## src/rtl/countdown_pkg.sv

```systemverilog
// Shared types and constants for the countdown timer.
package countdown_pkg;

    localparam int unsigned DEFAULT_WIDTH = 7;

    typedef enum logic {
        IDLE = 1'b0,
        RUN  = 1'b1
    } state_e;

endpackage : countdown_pkg

```

## src/rtl/countdown_tc.sv

```systemverilog
// Terminal-count detection and registered one-cycle done pulse.
module countdown_tc
    import countdown_pkg::*;
#(
    parameter int unsigned WIDTH = DEFAULT_WIDTH
) (
    input  logic             clk,
    input  logic             res,
    input  state_e           state,
    input  logic             en,
    input  logic             load,
    input  logic [WIDTH-1:0] count,
    output logic             tc_c,
    output logic             done
);

    logic done_d;

    // Terminal edge: last enabled decrement of an active countdown.
    always_comb begin
        tc_c   = (state == RUN) && en && (count == WIDTH'(1));
        done_d = tc_c && !load;
    end

    // Done pulse register; a coincident load suppresses the pulse.
    always_ff @(posedge clk) begin
        if (res) begin
            done <= 1'b0;
        end else begin
            done <= done_d;
        end
    end

endmodule : countdown_tc

```

## src/rtl/countdown_timer.sv

```systemverilog
// Loadable down-counter with pause and one-cycle done pulse.
// Optional build macro: COUNTDOWN_AUTORELOAD_EN (periodic reload at terminal count).
module countdown_timer
    import countdown_pkg::*;
#(
    parameter int unsigned WIDTH = DEFAULT_WIDTH
) (
    input  logic             clk,
    input  logic             res,
    input  logic             load,
    input  logic [WIDTH-1:0] load_val,
    input  logic             en,
    output logic [WIDTH-1:0] count,
    output logic             busy,
    output logic             done
);

    state_e           state_q, state_d;
    logic [WIDTH-1:0] count_q, count_d;
    logic             tc_c;
`ifdef COUNTDOWN_AUTORELOAD_EN
    logic [WIDTH-1:0] reload_q, reload_d;
`endif

    countdown_tc #(
        .WIDTH (WIDTH)
    ) u_tc (
        .clk   (clk),
        .res   (res),
        .state (state_q),
        .en    (en),
        .load  (load),
        .count (count_q),
        .tc_c  (tc_c),
        .done  (done)
    );

    // State, counter and reload registers.
    always_ff @(posedge clk) begin
        if (res) begin
            state_q  <= IDLE;
            count_q  <= '0;
`ifdef COUNTDOWN_AUTORELOAD_EN
            reload_q <= '0;
`endif
        end else begin
            state_q  <= state_d;
            count_q  <= count_d;
`ifdef COUNTDOWN_AUTORELOAD_EN
            reload_q <= reload_d;
`endif
        end
    end

    // Next state and counter: load beats counting; decrement never wraps.
    always_comb begin
        state_d  = state_q;
        count_d  = count_q;
`ifdef COUNTDOWN_AUTORELOAD_EN
        reload_d = reload_q;
`endif
        if (load) begin
            if (load_val != '0) begin
                count_d  = load_val;
                state_d  = RUN;
`ifdef COUNTDOWN_AUTORELOAD_EN
                reload_d = load_val;
`endif
            end else begin
                count_d = '0;
                state_d = IDLE;
            end
        end else if (state_q == RUN && en) begin
            if (tc_c) begin
`ifdef COUNTDOWN_AUTORELOAD_EN
                count_d = reload_q;
                state_d = RUN;
`else
                count_d = '0;
                state_d = IDLE;
`endif
            end else if (count_q != '0) begin
                count_d = count_q - WIDTH'(1);
            end else begin
                // Unreachable guard: an empty countdown simply stops.
                state_d = IDLE;
            end
        end
    end

    assign count = count_q;
    assign busy  = (state_q == RUN);

endmodule : countdown_timer

```

## config.mk

```make
export PLATFORM = asap7
export DESIGN_NAME = countdown_timer
export DESIGN_NICKNAME = d
export VERILOG_FILES = /design/src/rtl/countdown_pkg.sv /design/src/rtl/countdown_tc.sv /design/src/rtl/countdown_timer.sv
export SDC_FILE = /design/constraint.sdc
export NUM_CORES = 1
export LEC_CHECK = 0
export BUFFER_PORTS_ARGS = -buffer_cell BUFx2_ASAP7_75t_R
export CORE_ASPECT_RATIO = 1.25
export CORE_MARGIN = 1
export CORE_UTILIZATION = 47
export CORNER = WC
export DETAILED_ROUTE_END_ITERATION = 8
export PLACE_DENSITY_LB_ADDON = 0.25
export SKIP_LAST_GASP = 1
export SYNTH_ARGS = -nofsm -noshare
export SYNTH_HDL_FRONTEND = slang
export SYNTH_HIERARCHICAL = 1
export SYNTH_MINIMUM_KEEP_SIZE = 0
export SYNTH_SLANG_ARGS = --single-unit
export TNS_END_PERCENT = 5
```

## constraint.sdc

```tcl
# times in ps, capacitances in fF
create_clock -name clk -period 457 [get_ports clk]
set_clock_uncertainty 15 [all_clocks]
set_input_delay 91.4 -clock clk [delete_from_list [all_inputs] [get_ports clk]]
set_output_delay 91.4 -clock clk [all_outputs]
set_load 1 [all_outputs]
```

==> reports/summary.md, run 1 <==
The first routing iteration left 11 violations. For this run the aggregate overflow at the end of global routing stands at 0. For the final routed database, the setup TNS stands at 0 ps.

The number of max-slew violations in the final report came out at 0. Traced cell by cell, the critical path runs through INVx1 -> NOR2x1 -> AND4x1 -> AND4x2 -> NOR2x2 -> AND3x4 -> OR4x1 -> OA211x2. The final count of hold timing violations is 0, and the detail-routed net length per standard cell is 1.51 microns.

For this design the total switching power over the nets is 0.0000228 W. The final layout contains 120 nets. The vertical extent of the die works out to 7.08 microns. The worst setup path is launched from a flip-flop. In this run the tightest slew margin relative to its limit is 64.0%.

By area the synthesized netlist is led by DFFHQNx1_ASAP7_75t_R 27%, AO21x1_ASAP7_75t_R 5.4%, AOI211x1_ASAP7_75t_R 5.4%, INVx1_ASAP7_75t_R 5.4%, XNOR2x2_ASAP7_75t_R 5.0%. The root buffer cell is BUFx2_ASAP7_75t_R. In this run, placement finished with an instance count of 135. After synthesis the netlist holds a flip-flop and latch count of 9. The count of buffers added on input and output ports is 19.

The tools report the M2 usage in global routing as 13.2%. Primary flip-flop cell chosen by synthesis mapping: DFFHQNx1_ASAP7_75t_R. The number of global-route vias before repair came out at 847. The filler-free cell count of the finished design is 144.

The cell family with the largest share of critical-path delay is simple AND/OR/NAND/NOR gates. Measured along the x axis, the die boundary spans 6.06 microns. The number of nets in the synthesized netlist was 87; the count of maximum capacitance violations was 0. Cells fill 66.5% of the core in the end. The layer flagged by global routing as most heavily used is M3. The placed instance area is 12.3 sq um, and the power per unit of standard cell area is 5200 nW/um^2. For this design, the slowest cell found on the critical path is DFFHQNx1_ASAP7_75t_R.

Number of iterations in the first detailed-routing pass: 3. The logs give 481 ps for the data arrival time of the critical path and 494 ps for the required arrival time at the worst endpoint. The synthesized design spends more area on one cell type than any other, namely DFFHQNx1_ASAP7_75t_R. The cell area that synthesis handed to floorplanning was 9.70 sq um. Along the worst path, the maximum fanout reaches 5.

In this run the count of I/O pins placed on the die edge is 20. The finished cells cover 12.9 sq um. TritonCTS built the clock tree.

M4 global-route usage: 2.04%. The number of standard-cell rows in the floorplan came out at 18. The share of layout cells above drive strength 1 came out at 50.0%.

Global routing consumed, on the M3 layer, 14.9% of the routing resources. Largest net degree at the start of global routing: 14. The critical path is of the reg -> reg type. The worst path uses 97.2% of the clock period. Clock tree synthesis inserted a total of 3 buffers.

The sum of routed wire length over all layers was 218 microns; the fraction of power spent switching nets was 33.8%. The count of buffer and inverter cells on the critical path was 1. The detail route stage leaves a number of antenna-violating nets equal to 0. By count the netlist is led by 12 x INVx1_ASAP7_75t_R, 9 x DFFHQNx1_ASAP7_75t_R, 6 x AO21x1_ASAP7_75t_R, 4 x NOR2x1_ASAP7_75t_R. The die covers 42.9 sq um. The starting density of the core is 49.9%, and the actual slew at the worst max-slew pin is 115 ps. The area growth from synthesis to layout is 33.2%. The tools report the H-tree depth as 1. In this run the static leakage power is 139 nW. For the share of power burned in registers, the log shows 33.4%. The number of warnings reported in the yosys synthesis log is 33.

The run gives 0 as the number of antenna diodes. IR analysis of the VDD net gives a maximum drop of 1760 uV. For this run, the top clock speed supported by timing is 2250 MHz.

Across all layers, the routed design uses 830 vias. The global-route usage over all layers was 6.87%. After detailed routing, the number of vias per cell comes to 5.76.

The tools report the global-route wire length before repair as 361 microns. Clock sink count: 9. After clock tree synthesis, the clock-pin slew on the worst setup and hold paths is 31 ps. The run gives 19.4 sq um as the core box area.

After legalization and detailed placement, the total HPWL measured 169 microns. The mean area per synthesized cell is 0.128 sq um. The internal portion of the total power is 0.0000443 W. The share of flip-flops with an asynchronous set or reset was 0%. The combinational share of power was 46.2%. In the post-synthesis netlist, the cell with the most instances is INVx1_ASAP7_75t_R. The tools report the number of distinct library cells after synthesis as 30. Setup repair after global routing left no endpoint under its margin. Fraction of post-synthesis cell area in the top cell type by area: 27.1%. Post-CTS repair changed the size of 0 cells.

Synthesis handed over a netlist of 76 instances. On the worst path, the slowest cell contributes a delay of 84 ps. The congestion estimate from routability-driven global placement came to 0.487. The run finished with clean final reports.

The worst setup path is captured at a flip-flop. Setup violations remaining at the end of the flow were counted as 0. The min-delay analysis places its worst path in the category in -> reg.

The DRC violation count after routing was 0. The time the final worst path needs with I/O delays and setup was 444 ps. The clock reaches the later pin of the worst-skew pair after 58 ps. The clock passes through at most 2 buffers. The share of synthesized area occupied by flip-flops and latches came out at 27.1%. The clock network accounts for 20.3% of the total power.
## what timing repair did
action	in CTS	in global routing
endpoints found under the hold margin	0	0
pin swaps	2	2
hold buffers	0	0
setup buffers	4	1
endpoints found under the setup margin	1	2
## state kept, by name, summed over array words and instances (netlist names)
register   count
count          7
u_tc/done      1
busy           1
## final cells by class
type / instances / area, sq um
clock buffer: 4 / 0.292
fill: 108 / 6.50
inverter: 13 / 0.583
multi-input combinational: 48 / 5.89
sequential: 9 / 2.62
tap: 36 / 1.05
timing repair buffer: 34 / 2.48
## per-layer routing
| layer | part of all wire (%) | vias to the layer above | wire length (microns) |
|---|---|---|---|
| M2 | 32 | 431 | 69 |
| M6 | 0 | 0 | 0 |
| M7 | 0 | - | 0 |
| M1 | - | 334 | - |
| M5 | 6.9 | 0 | 15 |
| M3 | 51 | 49 | 112 |
| M4 | 9.6 | 16 | 21 |
## cells in the final DEF (no fill, tap or decap)
cell,instances
OR2x4_ASAP7_75t_R,1
AND3x1_ASAP7_75t_R,1
AND5x2_ASAP7_75t_R,1
OAI21x1_ASAP7_75t_R,1
INVx2_ASAP7_75t_R,1
NAND2x1_ASAP7_75t_R,1
AOI22x1_ASAP7_75t_R,3
OR5x1_ASAP7_75t_R,1
BUFx2_ASAP7_75t_R,38
OR4x1_ASAP7_75t_R,3
AO21x1_ASAP7_75t_R,6
AND2x2_ASAP7_75t_R,2
NAND3x1_ASAP7_75t_R,1
AND4x2_ASAP7_75t_R,2
OR3x1_ASAP7_75t_R,1
DFFHQNx1_ASAP7_75t_R,9
AOI211x1_ASAP7_75t_R,3
AND5x1_ASAP7_75t_R,1
OA211x2_ASAP7_75t_R,3
AND4x1_ASAP7_75t_R,1
INVx1_ASAP7_75t_R,12
NOR2x2_ASAP7_75t_R,2
AO32x1_ASAP7_75t_R,2
AO22x1_ASAP7_75t_R,2
AND3x4_ASAP7_75t_R,1
NOR2x1_ASAP7_75t_R,4
XNOR2x2_ASAP7_75t_R,3
AOI21x1_ASAP7_75t_R,2
## cells by family after synthesis
logic type	synth area share (%)
AOI/OAI and AO/OA	27.7
xor gates and xnor gates	4.96
buffers and inverters	12.2
DFF	27.1
and+or+nand+nor	28.1
## power groups by stage
| stage | logic, W | registers [W] | clock network [W] |
|---|---|---|---|
| 2_1_floorplan | 0.0000219 | 0.0000245 | 0 |
| 3_3_place_gp | 0.0000298 | 0.0000231 | 0 |
| 3_5_place_dp | 0.0000299 | 0.0000231 | 0 |
| 4_1_cts | 0.0000308 | 0.0000225 | 0.0000137 |
| 5_1_grt | 0.0000327 | 0.0000225 | 0.0000142 |
| 6_report | 0.0000311 | 0.0000225 | 0.0000137 |
## stage by stage
step / hold WS, ps / total power, W / worst slack (ps)
3_5_place_dp: 100 / 0.0000530 / 1.59
6_report: 47.6 / 0.0000672 / 12.7
5_1_grt: 47.6 / 0.0000695 / 2.54
2_1_floorplan: 69.4 / 0.0000465 / -51.8
3_3_place_gp: 100 / 0.0000529 / 7.95
4_1_cts: 47.5 / 0.0000670 / 1.42
## worst paths after layout
check,slack [ps],depth (start not counted),endpoint,from
worst max-delay path,13,8,count[2]$_SDFFE_PP0P_,count[4]$_SDFFE_PP0P_
worst min-delay path,48,2,count[4]$_SDFFE_PP0P_,res
worst max register to register,13,8,count[2]$_SDFFE_PP0P_,count[4]$_SDFFE_PP0P_
worst min register to register,100,2,count[6]$_SDFFE_PP0P_,count[6]$_SDFFE_PP0P_
Power figures use the tool's default switching activity.
==> inputs of run 2 (changes only) <==
--- a/config.mk
+++ b/config.mk
@@ -13,6 +13,7 @@
 export DETAILED_ROUTE_END_ITERATION = 8
 export PLACE_DENSITY_LB_ADDON = 0.25
 export SKIP_LAST_GASP = 1
+export SLEW_MARGIN = 20
 export SYNTH_ARGS = -nofsm -noshare
 export SYNTH_HDL_FRONTEND = slang
 export SYNTH_HIERARCHICAL = 1
==> constraint.sdc (replaced) <==
# times in ps, capacitances in fF
create_clock -name clk -period 457 [get_ports clk]
set_clock_uncertainty 15 [all_clocks]
set_input_delay 91.4 -clock clk [delete_from_list [all_inputs] [get_ports clk]]
set_output_delay 91.4 -clock clk [all_outputs]
set_load 2 [all_outputs]
==> run 2 against run 1 <==
  * Via count fell by 0.84%
  * Die area unchanged
  * First-iteration DRC count shrank 64%
  * Sequential cell count is the same
  * Hold slack gained 1.4 ps
  * Sequential power about the same
  * Highest routed layer unchanged
  * Final cell count unchanged
==> reports/summary.md, run 2 (synthesis results as in run 1) <==
The run finished with clean final reports. The setup slack at placement was 6.51 ps (+4.92 ps). The starting density of the core is 49.9% (unchanged). The logs give 9 (unchanged) for the clock sink count and 65.1% (+1.1 points) for the worst-case headroom to the max-slew limit.

The signal on the critical path passes through INVx2 -> NOR2x1 -> AND4x1 -> AND4x2 -> NOR2x2 -> AND3x4 -> OR4x1 -> OA211x2. The area added between synthesis and finish is 34.0%, and the flip-flop count of the largest register, all copies and words added is 7 (unchanged). The half-perimeter wire length after placement is 172 microns (+1.6%), and the count of buffer and inverter cells on the critical path is 1 (unchanged). STA classifies the critical path endpoint as a flip-flop. The power per unit of standard cell area is 5240 nW/um^2 (+0.73%), and the total overflow reported by the global router is 0 (unchanged).

The mean number of vias per cell was 5.72 (-0.84%); the required arrival time at the worst endpoint was 495 ps (about the same). The tools report the wire length on M4 as 25 microns (+19%). The number of standard-cell rows in the floorplan is 18 (unchanged). The detailed-routed wire length on M3 was 100 microns (-11%). The slowest stage cell on the critical path is DFFHQNx1_ASAP7_75t_R. The tools report the H-tree depth as 1 (unchanged). The tools report the hold-fix buffer count after cts as 0 (unchanged).

The buffer levels on the longest clock path came out at 2 (unchanged). The power after layout was 0.0000681 W (+1.3%). The library cells used most frequently in the layout, excluding fill and tap cells, are 38 x BUFx2_ASAP7_75t_R, 9 x DFFHQNx1_ASAP7_75t_R, 7 x INVx1_ASAP7_75t_R, 6 x INVx2_ASAP7_75t_R, 6 x AO21x1_ASAP7_75t_R. The tools report the count of maximum capacitance violations as 0 (unchanged). The tools report the total routed wire length on the M2 layer as 64 microns (-7.2%). TritonCTS built the clock tree.

The detail-routed net length per standard cell was 1.42 microns (-6.4%); the register area was 2.62 sq um (unchanged). The vertical extent of the die works out to 7.08 microns (unchanged). Setup repair after global routing could not meet its margin everywhere. The share of layout cells above drive strength 1 was 54.6% (+4.6 points); the DRC violation count after routing was 0 (unchanged).

The actual slew at the worst max-slew pin is 112 ps (-3.36 ps). The logs give 4 (-7) for the number of design-rule violations left by the first detailed-router iteration and 3 (unchanged) for the number of iterations in the first detailed-routing pass. Clock input transition at the sequential cells of the worst setup and hold paths: 27 ps (-4 ps).

The logs give 8.27 ps (-4.39 ps) for the setup slack after layout and 823 (-0.84%) for the via count. The critical path is of the reg -> reg type. For the number of setup violations in the final report, the log shows 0 (unchanged).

The die width was 6.06 microns (unchanged). The run gives 5.89 sq um (unchanged) as the area of the multi-input gates. The run gives 135 (unchanged) as the number of placed instances with taps included. The run gives 836 (-1.3%) as the number of global-route vias before repair. The delay of the slowest cell on the worst path is 88 ps (+4 ps). The maximum resistive drop on vdd was 1600 uV (-8.8%). The overall die area came out at 42.9 sq um (unchanged). For the static power due to leakage, the log shows 143 nW (+2.2%). Count of buffers inserted at the top-level ports: 19 (unchanged). For the core box area, the log shows 19.4 sq um (unchanged).

The path type of the worst min-delay path is in -> reg. Clock tree synthesis selected as its root buffer the cell BUFx2_ASAP7_75t_R. For the largest net degree at the start of global routing, the log shows 14 (unchanged). The run gives 120 (unchanged) as the layout net count. The run gives 20 (unchanged) as the number of primary I/O pins. The data arrival time of the critical path is 487 ps (+5 ps).

The maximum fanout count along the critical path is 6 (+1), and the number of nets with antenna violations after routing is 0 (unchanged). The run gives 204 microns (-6.4%) as the sum of routed wire length over all layers. The share of the cycle needed by the critical path after routing is 98.2% (+0.96 points), and the number of antenna diodes is 0 (unchanged). The routability-driven placement congestion ratio was 0.491 (+0.86%).

Most common cell after layout, fill and taps aside: BUFx2_ASAP7_75t_R. For the number of max-slew violations in the final report, the log shows 0 (unchanged). The later-pin clock latency in the skew report is 58 ps (about the same), and the filler-free cell count of the finished design is 144 (unchanged). The tools report the number of clock buffers inserted by TritonCTS as 3 (unchanged). The setup TNS was 0 ps (unchanged); the upper clock frequency limit was 2230 MHz (-0.98%). The global-route wire length before repair is 332 microns (-8.0%), and the time the final worst path needs with I/O delays and setup is 449 ps (+4.39 ps). For the number of fillers in the final layout, the log shows 123 (+14%). STA classifies the critical path startpoint as a flip-flop. Post-layout utilization of the core: 66.9% (+0.38 points). The global-route usage over all layers came out at 6.40% (-0.47 points).

Grouping stages by cell kind, the critical path spends the most delay in simple AND/OR/NAND/NOR gates. The run gives 0 (unchanged) as the final count of hold timing violations.
## run 2: changes by cell type in the layout (fill, tap and decap cells not counted)
| cell | before | now |
|---|---|---|
| INVx1_ASAP7_75t_R | 12 | 7 |
| INVx2_ASAP7_75t_R | 1 | 6 |
## run 2: metal layers
| metal | vias up | global-route usage [%] | part of all wire [%] |
|---|---|---|---|
| M3 | 55 | 13.2 | 49 |
| M6 | 0 | 0 | 0 |
| M4 | 14 | 3.07 | 12 |
| M7 | - | 0 | 0 |
| M2 | 420 | 11.1 | 31 |
| M5 | 0 | 3.92 | 6.9 |
| M1 | 334 | - | - |
## run 2: worst reg2reg max path, delay by kind of cell, from the launching register on
kind            cells  stage delay, ps
buf+inv             1              19
flops               1              88
simple gates        6             268
compound gates      1              54
## run 2: path summary, 6_finish.rpt
path                                             from                    end  slack, ps  cells after the start
worst min register to register  count[6]$_SDFFE_PP0P_  count[6]$_SDFFE_PP0P_        102                      2
worst max-delay path            count[5]$_SDFFE_PP0P_  count[2]$_SDFFE_PP0P_          8                      8
worst max register to register  count[5]$_SDFFE_PP0P_  count[2]$_SDFFE_PP0P_          8                      8
worst min-delay path                              res  count[4]$_SDFFE_PP0P_         49                      2
## run 2: report_power, final
part	leakage, nW	switching (W)	internal [W]	total [W]
Sequential	25.1	0.00000142	0.0000213	0.0000228
Combinational	114	0.0000156	0.0000162	0.0000320
Clock	3.77	0.00000647	0.00000687	0.0000133
Total	143	0.0000235	0.0000444	0.0000681
## run 2: timing repair
action	4_1_cts	5_1_grt
resized for setup	0	0
setup endpoints to repair	0	3
setup buffers	0	5
## run 2: layout make-up
| type | count | share of cell area, % |
|---|---|---|
| clock buffers | 4 | 2.24 |
| inverters | 13 | 5.05 |
| multi-input cells | 48 | 45.3 |
| flip-flops and latches | 9 | 20.2 |
| well taps | 36 | 8.08 |
| repair buffers | 34 | 19.1 |
## run 2: through the flow
step	hold slack [ps]	area, sq um
2_1_floorplan	69.4	9.77
3_3_place_gp	100	12.3
3_5_place_dp	101	12.3
4_1_cts	49.3	12.6
5_1_grt	45.6	13.0
6_report	48.9	13.0
==> inputs of run 3 (changes only) <==
--- a/config.mk
+++ b/config.mk
@@ -6,9 +6,8 @@
 export NUM_CORES = 1
 export LEC_CHECK = 0
 export BUFFER_PORTS_ARGS = -buffer_cell BUFx2_ASAP7_75t_R
-export CORE_ASPECT_RATIO = 1.25
 export CORE_MARGIN = 1
-export CORE_UTILIZATION = 47
+export CORE_UTILIZATION = 46
 export CORNER = WC
 export DETAILED_ROUTE_END_ITERATION = 8
 export PLACE_DENSITY_LB_ADDON = 0.25
@@ -16,7 +15,5 @@
 export SLEW_MARGIN = 20
 export SYNTH_ARGS = -nofsm -noshare
 export SYNTH_HDL_FRONTEND = slang
-export SYNTH_HIERARCHICAL = 1
-export SYNTH_MINIMUM_KEEP_SIZE = 0
 export SYNTH_SLANG_ARGS = --single-unit
 export TNS_END_PERCENT = 5
==> run 3 against run 2 <==
  * Via count shrank 6.2%
  * Synthesized cell count is the same
  * First-iteration DRC count is 130% higher
  * Global-route usage shrank 0.070 points
  * Critical path type unchanged
  * Area after synthesis fell by 6.9%
  * Wire length is 7.4% lower
  * Count of clock-buffer cells in the layout unchanged
  * Total power down 21%
  * Setup slack improved by 62 ps
  * Non-clock buffer count fell by 9
  * Final cell count is 9.0% lower
  * Highest routed layer unchanged
==> reports/summary.md, run 3 <==
Routability-driven placement congestion ratio: 0.518 (+5.5%). Cell accounting for the most synthesized area: DFFHQNx1_ASAP7_75t_R. For the hold-fix buffer count after cts, the log shows 0 (unchanged).

For the number of standard-cell rows in the floorplan, the log shows 16 (-2). The largest net degree at the start of global routing is 18 (+4). The fraction of post-synthesis cell area in the top cell type by area came out at 29.1% (+2.0 points). Walking the worst path, the cells encountered are AND4x2 -> AOI211x1 -> OR2x2 -> AO32x1. The count of buffers inserted at the top-level ports was 19 (unchanged). Layout net count: 111 (-7.5%). For the total routed wire length on the M2 layer, the log shows 71 microns (+11%). The run gives 772 (-6.2%) as the via count.

Sorting the synthesized cells by area gives the leading types as DFFHQNx1_ASAP7_75t_R 29%, AOI211x1_ASAP7_75t_R 7.8%, INVx1_ASAP7_75t_R 6.3%, AND2x2_ASAP7_75t_R 4.8%, OA21x2_ASAP7_75t_R 4.5%. Primary flip-flop cell chosen by synthesis mapping: DFFHQNx1_ASAP7_75t_R. Sum of routed wire length over all layers: 189 microns (-7.4%). The time the final worst path needs with I/O delays and setup works out to 387 ps (-61.7 ps).

The run gives 0 (unchanged) as the number of max-slew violations in the final report. The tools report the global-route wire length before repair as 337 microns (+1.5%). Clock tree synthesis selected as its root buffer the cell BUFx2_ASAP7_75t_R.

The actual slew at the worst max-slew pin works out to 181 ps (+69.6 ps). The cell with the most instances after synthesis is INVx1_ASAP7_75t_R. The run gives 752 (-10%) as the number of global-route vias before repair. The clock network fraction of total power is 25.3% (+5.7 points), and the worst reg2reg path depth is 4 (-4). Number of nets with antenna violations after routing: 0 (unchanged).

Compared with the post-synthesis result, the final layout area differs by 27.9%. Power per unit of standard cell area: 4650 nW/um^2 (-11%). The number of fillers in the final layout is 119 (-3.3%). For the number of design-rule violations left by the first detailed-router iteration, the log shows 9 (+5). The reported net switching power is 0.0000172 W (-27%), and the setup slack after layout is 70.0 ps (+61.7 ps).

The data arrival time of the critical path is 426 ps (-61 ps), and the die width is 6.43 microns (+6.1%). The worst-case headroom to the max-slew limit was 43.3% (-22 points); the number of nets in the synthesized netlist was 87 (unchanged). The run gives 2 (unchanged) as the buffer levels on the longest clock path. Sorting the synthesized cells by how often they occur yields 13 x INVx1_ASAP7_75t_R, 9 x DFFHQNx1_ASAP7_75t_R, 5 x AND2x2_ASAP7_75t_R. STA classifies the critical path endpoint as a flip-flop.

The most common cell after layout, fill and taps aside is BUFx2_ASAP7_75t_R. The tools report the cell area after synthesis as 9.03 sq um (-6.9%). The path type of the worst min-delay path was in -> reg.

The run finished with clean final reports. The internal power is 0.0000364 W (-18%), and the number of setup violations in the final report is 0 (unchanged). The number of distinct library cells after synthesis was 24 (-20%). The critical path is of the reg -> reg type. The tools report the half-perimeter wire length after placement as 158 microns (-7.9%). In this run the top signal layer used is M5. The wire length on M4 was 16 microns (-36%); the mean area per synthesized cell was 0.119 sq um (-6.9%). Setup repair after global routing left no endpoint under its margin. The tools report the number of iterations in the first detailed-routing pass as 2 (-1). Number of synthesized register bits: 9 (unchanged). The later-pin clock latency in the skew report is 57 ps (about the same), and the share of layout cells above drive strength 1 is 46.5% (-8.2 points). The count of maximum capacitance violations is 0 (unchanged), and the maximum fanout count along the critical path is 9 (+3). The number of primary I/O pins is 20 (unchanged), and the maximum resistive drop on vdd is 1660 uV (+3.7%).

H-tree depth: 1 (unchanged). For the number of warnings reported in the yosys synthesis log, the log shows 1 (-97%). The number of cells on the worst hold path works out to 2 (unchanged).

TritonCTS built the clock tree. The tools report the critical path launch point type as a flip-flop. The setup slack at placement is 76.5 ps (+70.0 ps). Share of synthesized area occupied by flip-flops and latches: 29.1% (+2.0 points). The logs give 90 microns (-10%) for the detailed-routed wire length on M3 and 3 (unchanged) for the number of clock buffers inserted by TritonCTS. The global-route usage over all layers came out at 6.33% (-0.070 points).

The share of flip-flops with an asynchronous set or reset is 0% (unchanged). Mean number of vias per cell: 5.89 (+3.1%). The clock sink count is 9 (unchanged), and the delay of the slowest cell on the worst path is 92 ps (+4 ps). The run gives 0 (unchanged) as the DRC violation count after routing.

The fraction of power spent switching nets was 31.9% (-2.6 points). The logs give 0 (unchanged) for the total overflow reported by the global router and 35.2% (-12 points) for the combinational share of power. The setup TNS was 0 ps (unchanged); the detail-routed net length per standard cell was 1.44 microns (+1.8%).

The core box area is 18.9 sq um (-2.7%). The share of power burned in registers was 39.4% (+5.9 points); the flip-flop count of the largest register, all copies and words added was 7 (unchanged). Required arrival time at the worst endpoint: 496 ps (about the same). In the layout the commonest cells are 29 x BUFx2_ASAP7_75t_R, 13 x INVx1_ASAP7_75t_R, 9 x DFFHQNx1_ASAP7_75t_R, 5 x AND2x2_ASAP7_75t_R. The vertical extent of the die works out to 6.43 microns (-9.2%). The logs give 124 nW (-13%) for the static power due to leakage and 76 (unchanged) for the gate count after technology mapping. The number of antenna diodes came out at 0 (unchanged).

The post-CTS setup-driven buffer insertion count came out at 0 (unchanged). The final count of hold timing violations is 0 (unchanged), and the clock input transition at the sequential cells of the worst setup and hold paths is 30 ps (+2 ps). The overall die area is 41.3 sq um (-3.7%), and the upper clock frequency limit is 2580 MHz (+16%). Starting density of the core: 47.8% (-2.2 points). The slowest stage of the critical path belongs to the cell AOI211x1_ASAP7_75t_R. Share of the cycle needed by the critical path after routing: 84.7% (-14 points). Number of gates resized after CTS: 0 (unchanged).
## run 3: cell count changes in the layout (fill, tap and decap cells not counted), sizes merged, moves of 3 or more
cell	previous run	this run
AND2	2	5
AO21	6	2
AOI22	3	0
BUF	38	29
OA21	0	4
XNOR2	3	0
## run 3: routing by layer
metal / GRT usage (%) / up-vias
M7: 0 / -
M6: 0 / 0
M5: 3.11 / 0
M4: 2.42 / 15
M3: 11.6 / 50
M2: 13.9 / 391
M1: - / 316
## run 3: worst paths after layout
| check | from | end | slack (ps) |
|---|---|---|---|
| min reg2reg | count[6]$_SDFFE_PP0P_ | count[6]$_SDFFE_PP0P_ | 100 |
| max reg2reg | count[0]$_SDFFE_PP0P_ | count[4]$_SDFFE_PP0P_ | 70 |
| max | count[0]$_SDFFE_PP0P_ | count[4]$_SDFFE_PP0P_ | 70 |
| min | res | busy$_SDFFE_PP0P_ | 50 |
## run 3: area by class of cell
cell class	count	area [sq um]	share of cell area (%)
Clock buffer	4	0.292	2.53
Multi-Input combinational cell	48	5.31	46.0
Sequential cell	9	2.62	22.7
Tap cell	32	0.933	8.08
Timing Repair Buffer	25	1.82	15.8
Inverter	13	0.569	4.92
## run 3: critical path, delay by kind of cell, from the launching register on
kind,cells,cell delay (ps)
AND/OR/NAND/NOR,2,143
AO/OA/AOI/OAI,2,138
flip-flops,1,85
## run 3: stage by stage
stage	hold WS [ps]	cell area (sq um)	instances	utilization (%)	power [W]
global route	49.2	11.5	131	61.1	0.0000556
global placement	99.9	11.3	127	59.6	0.0000406
detailed placement	101	11.3	127	59.6	0.0000407
finish	49.9	11.5	131	61.1	0.0000537
CTS	51.1	11.5	131	61.1	0.0000536
floorplan	92.1	9.03	76	-	0.0000363
## run 3: cell families (layout without fill, tap and decap cells)
group | after synthesis | after routing | share of synthesized area [%]
simple gates | 27 | 27 | 28.8
compound gates | 21 | 21 | 30.0
buf+inv | 19 | 42 | 12.1
flops | 9 | 9 | 29.1
## run 3: power groups by stage
stage                     logic (W)  registers (W)  clock network (W)
after floorplan           0.0000137      0.0000226                  0
after global placement    0.0000188      0.0000218                  0
after detailed placement  0.0000189      0.0000218                  0
after CTS                 0.0000190      0.0000212          0.0000134
after global routing      0.0000200      0.0000213          0.0000143
final                     0.0000189      0.0000212          0.0000136
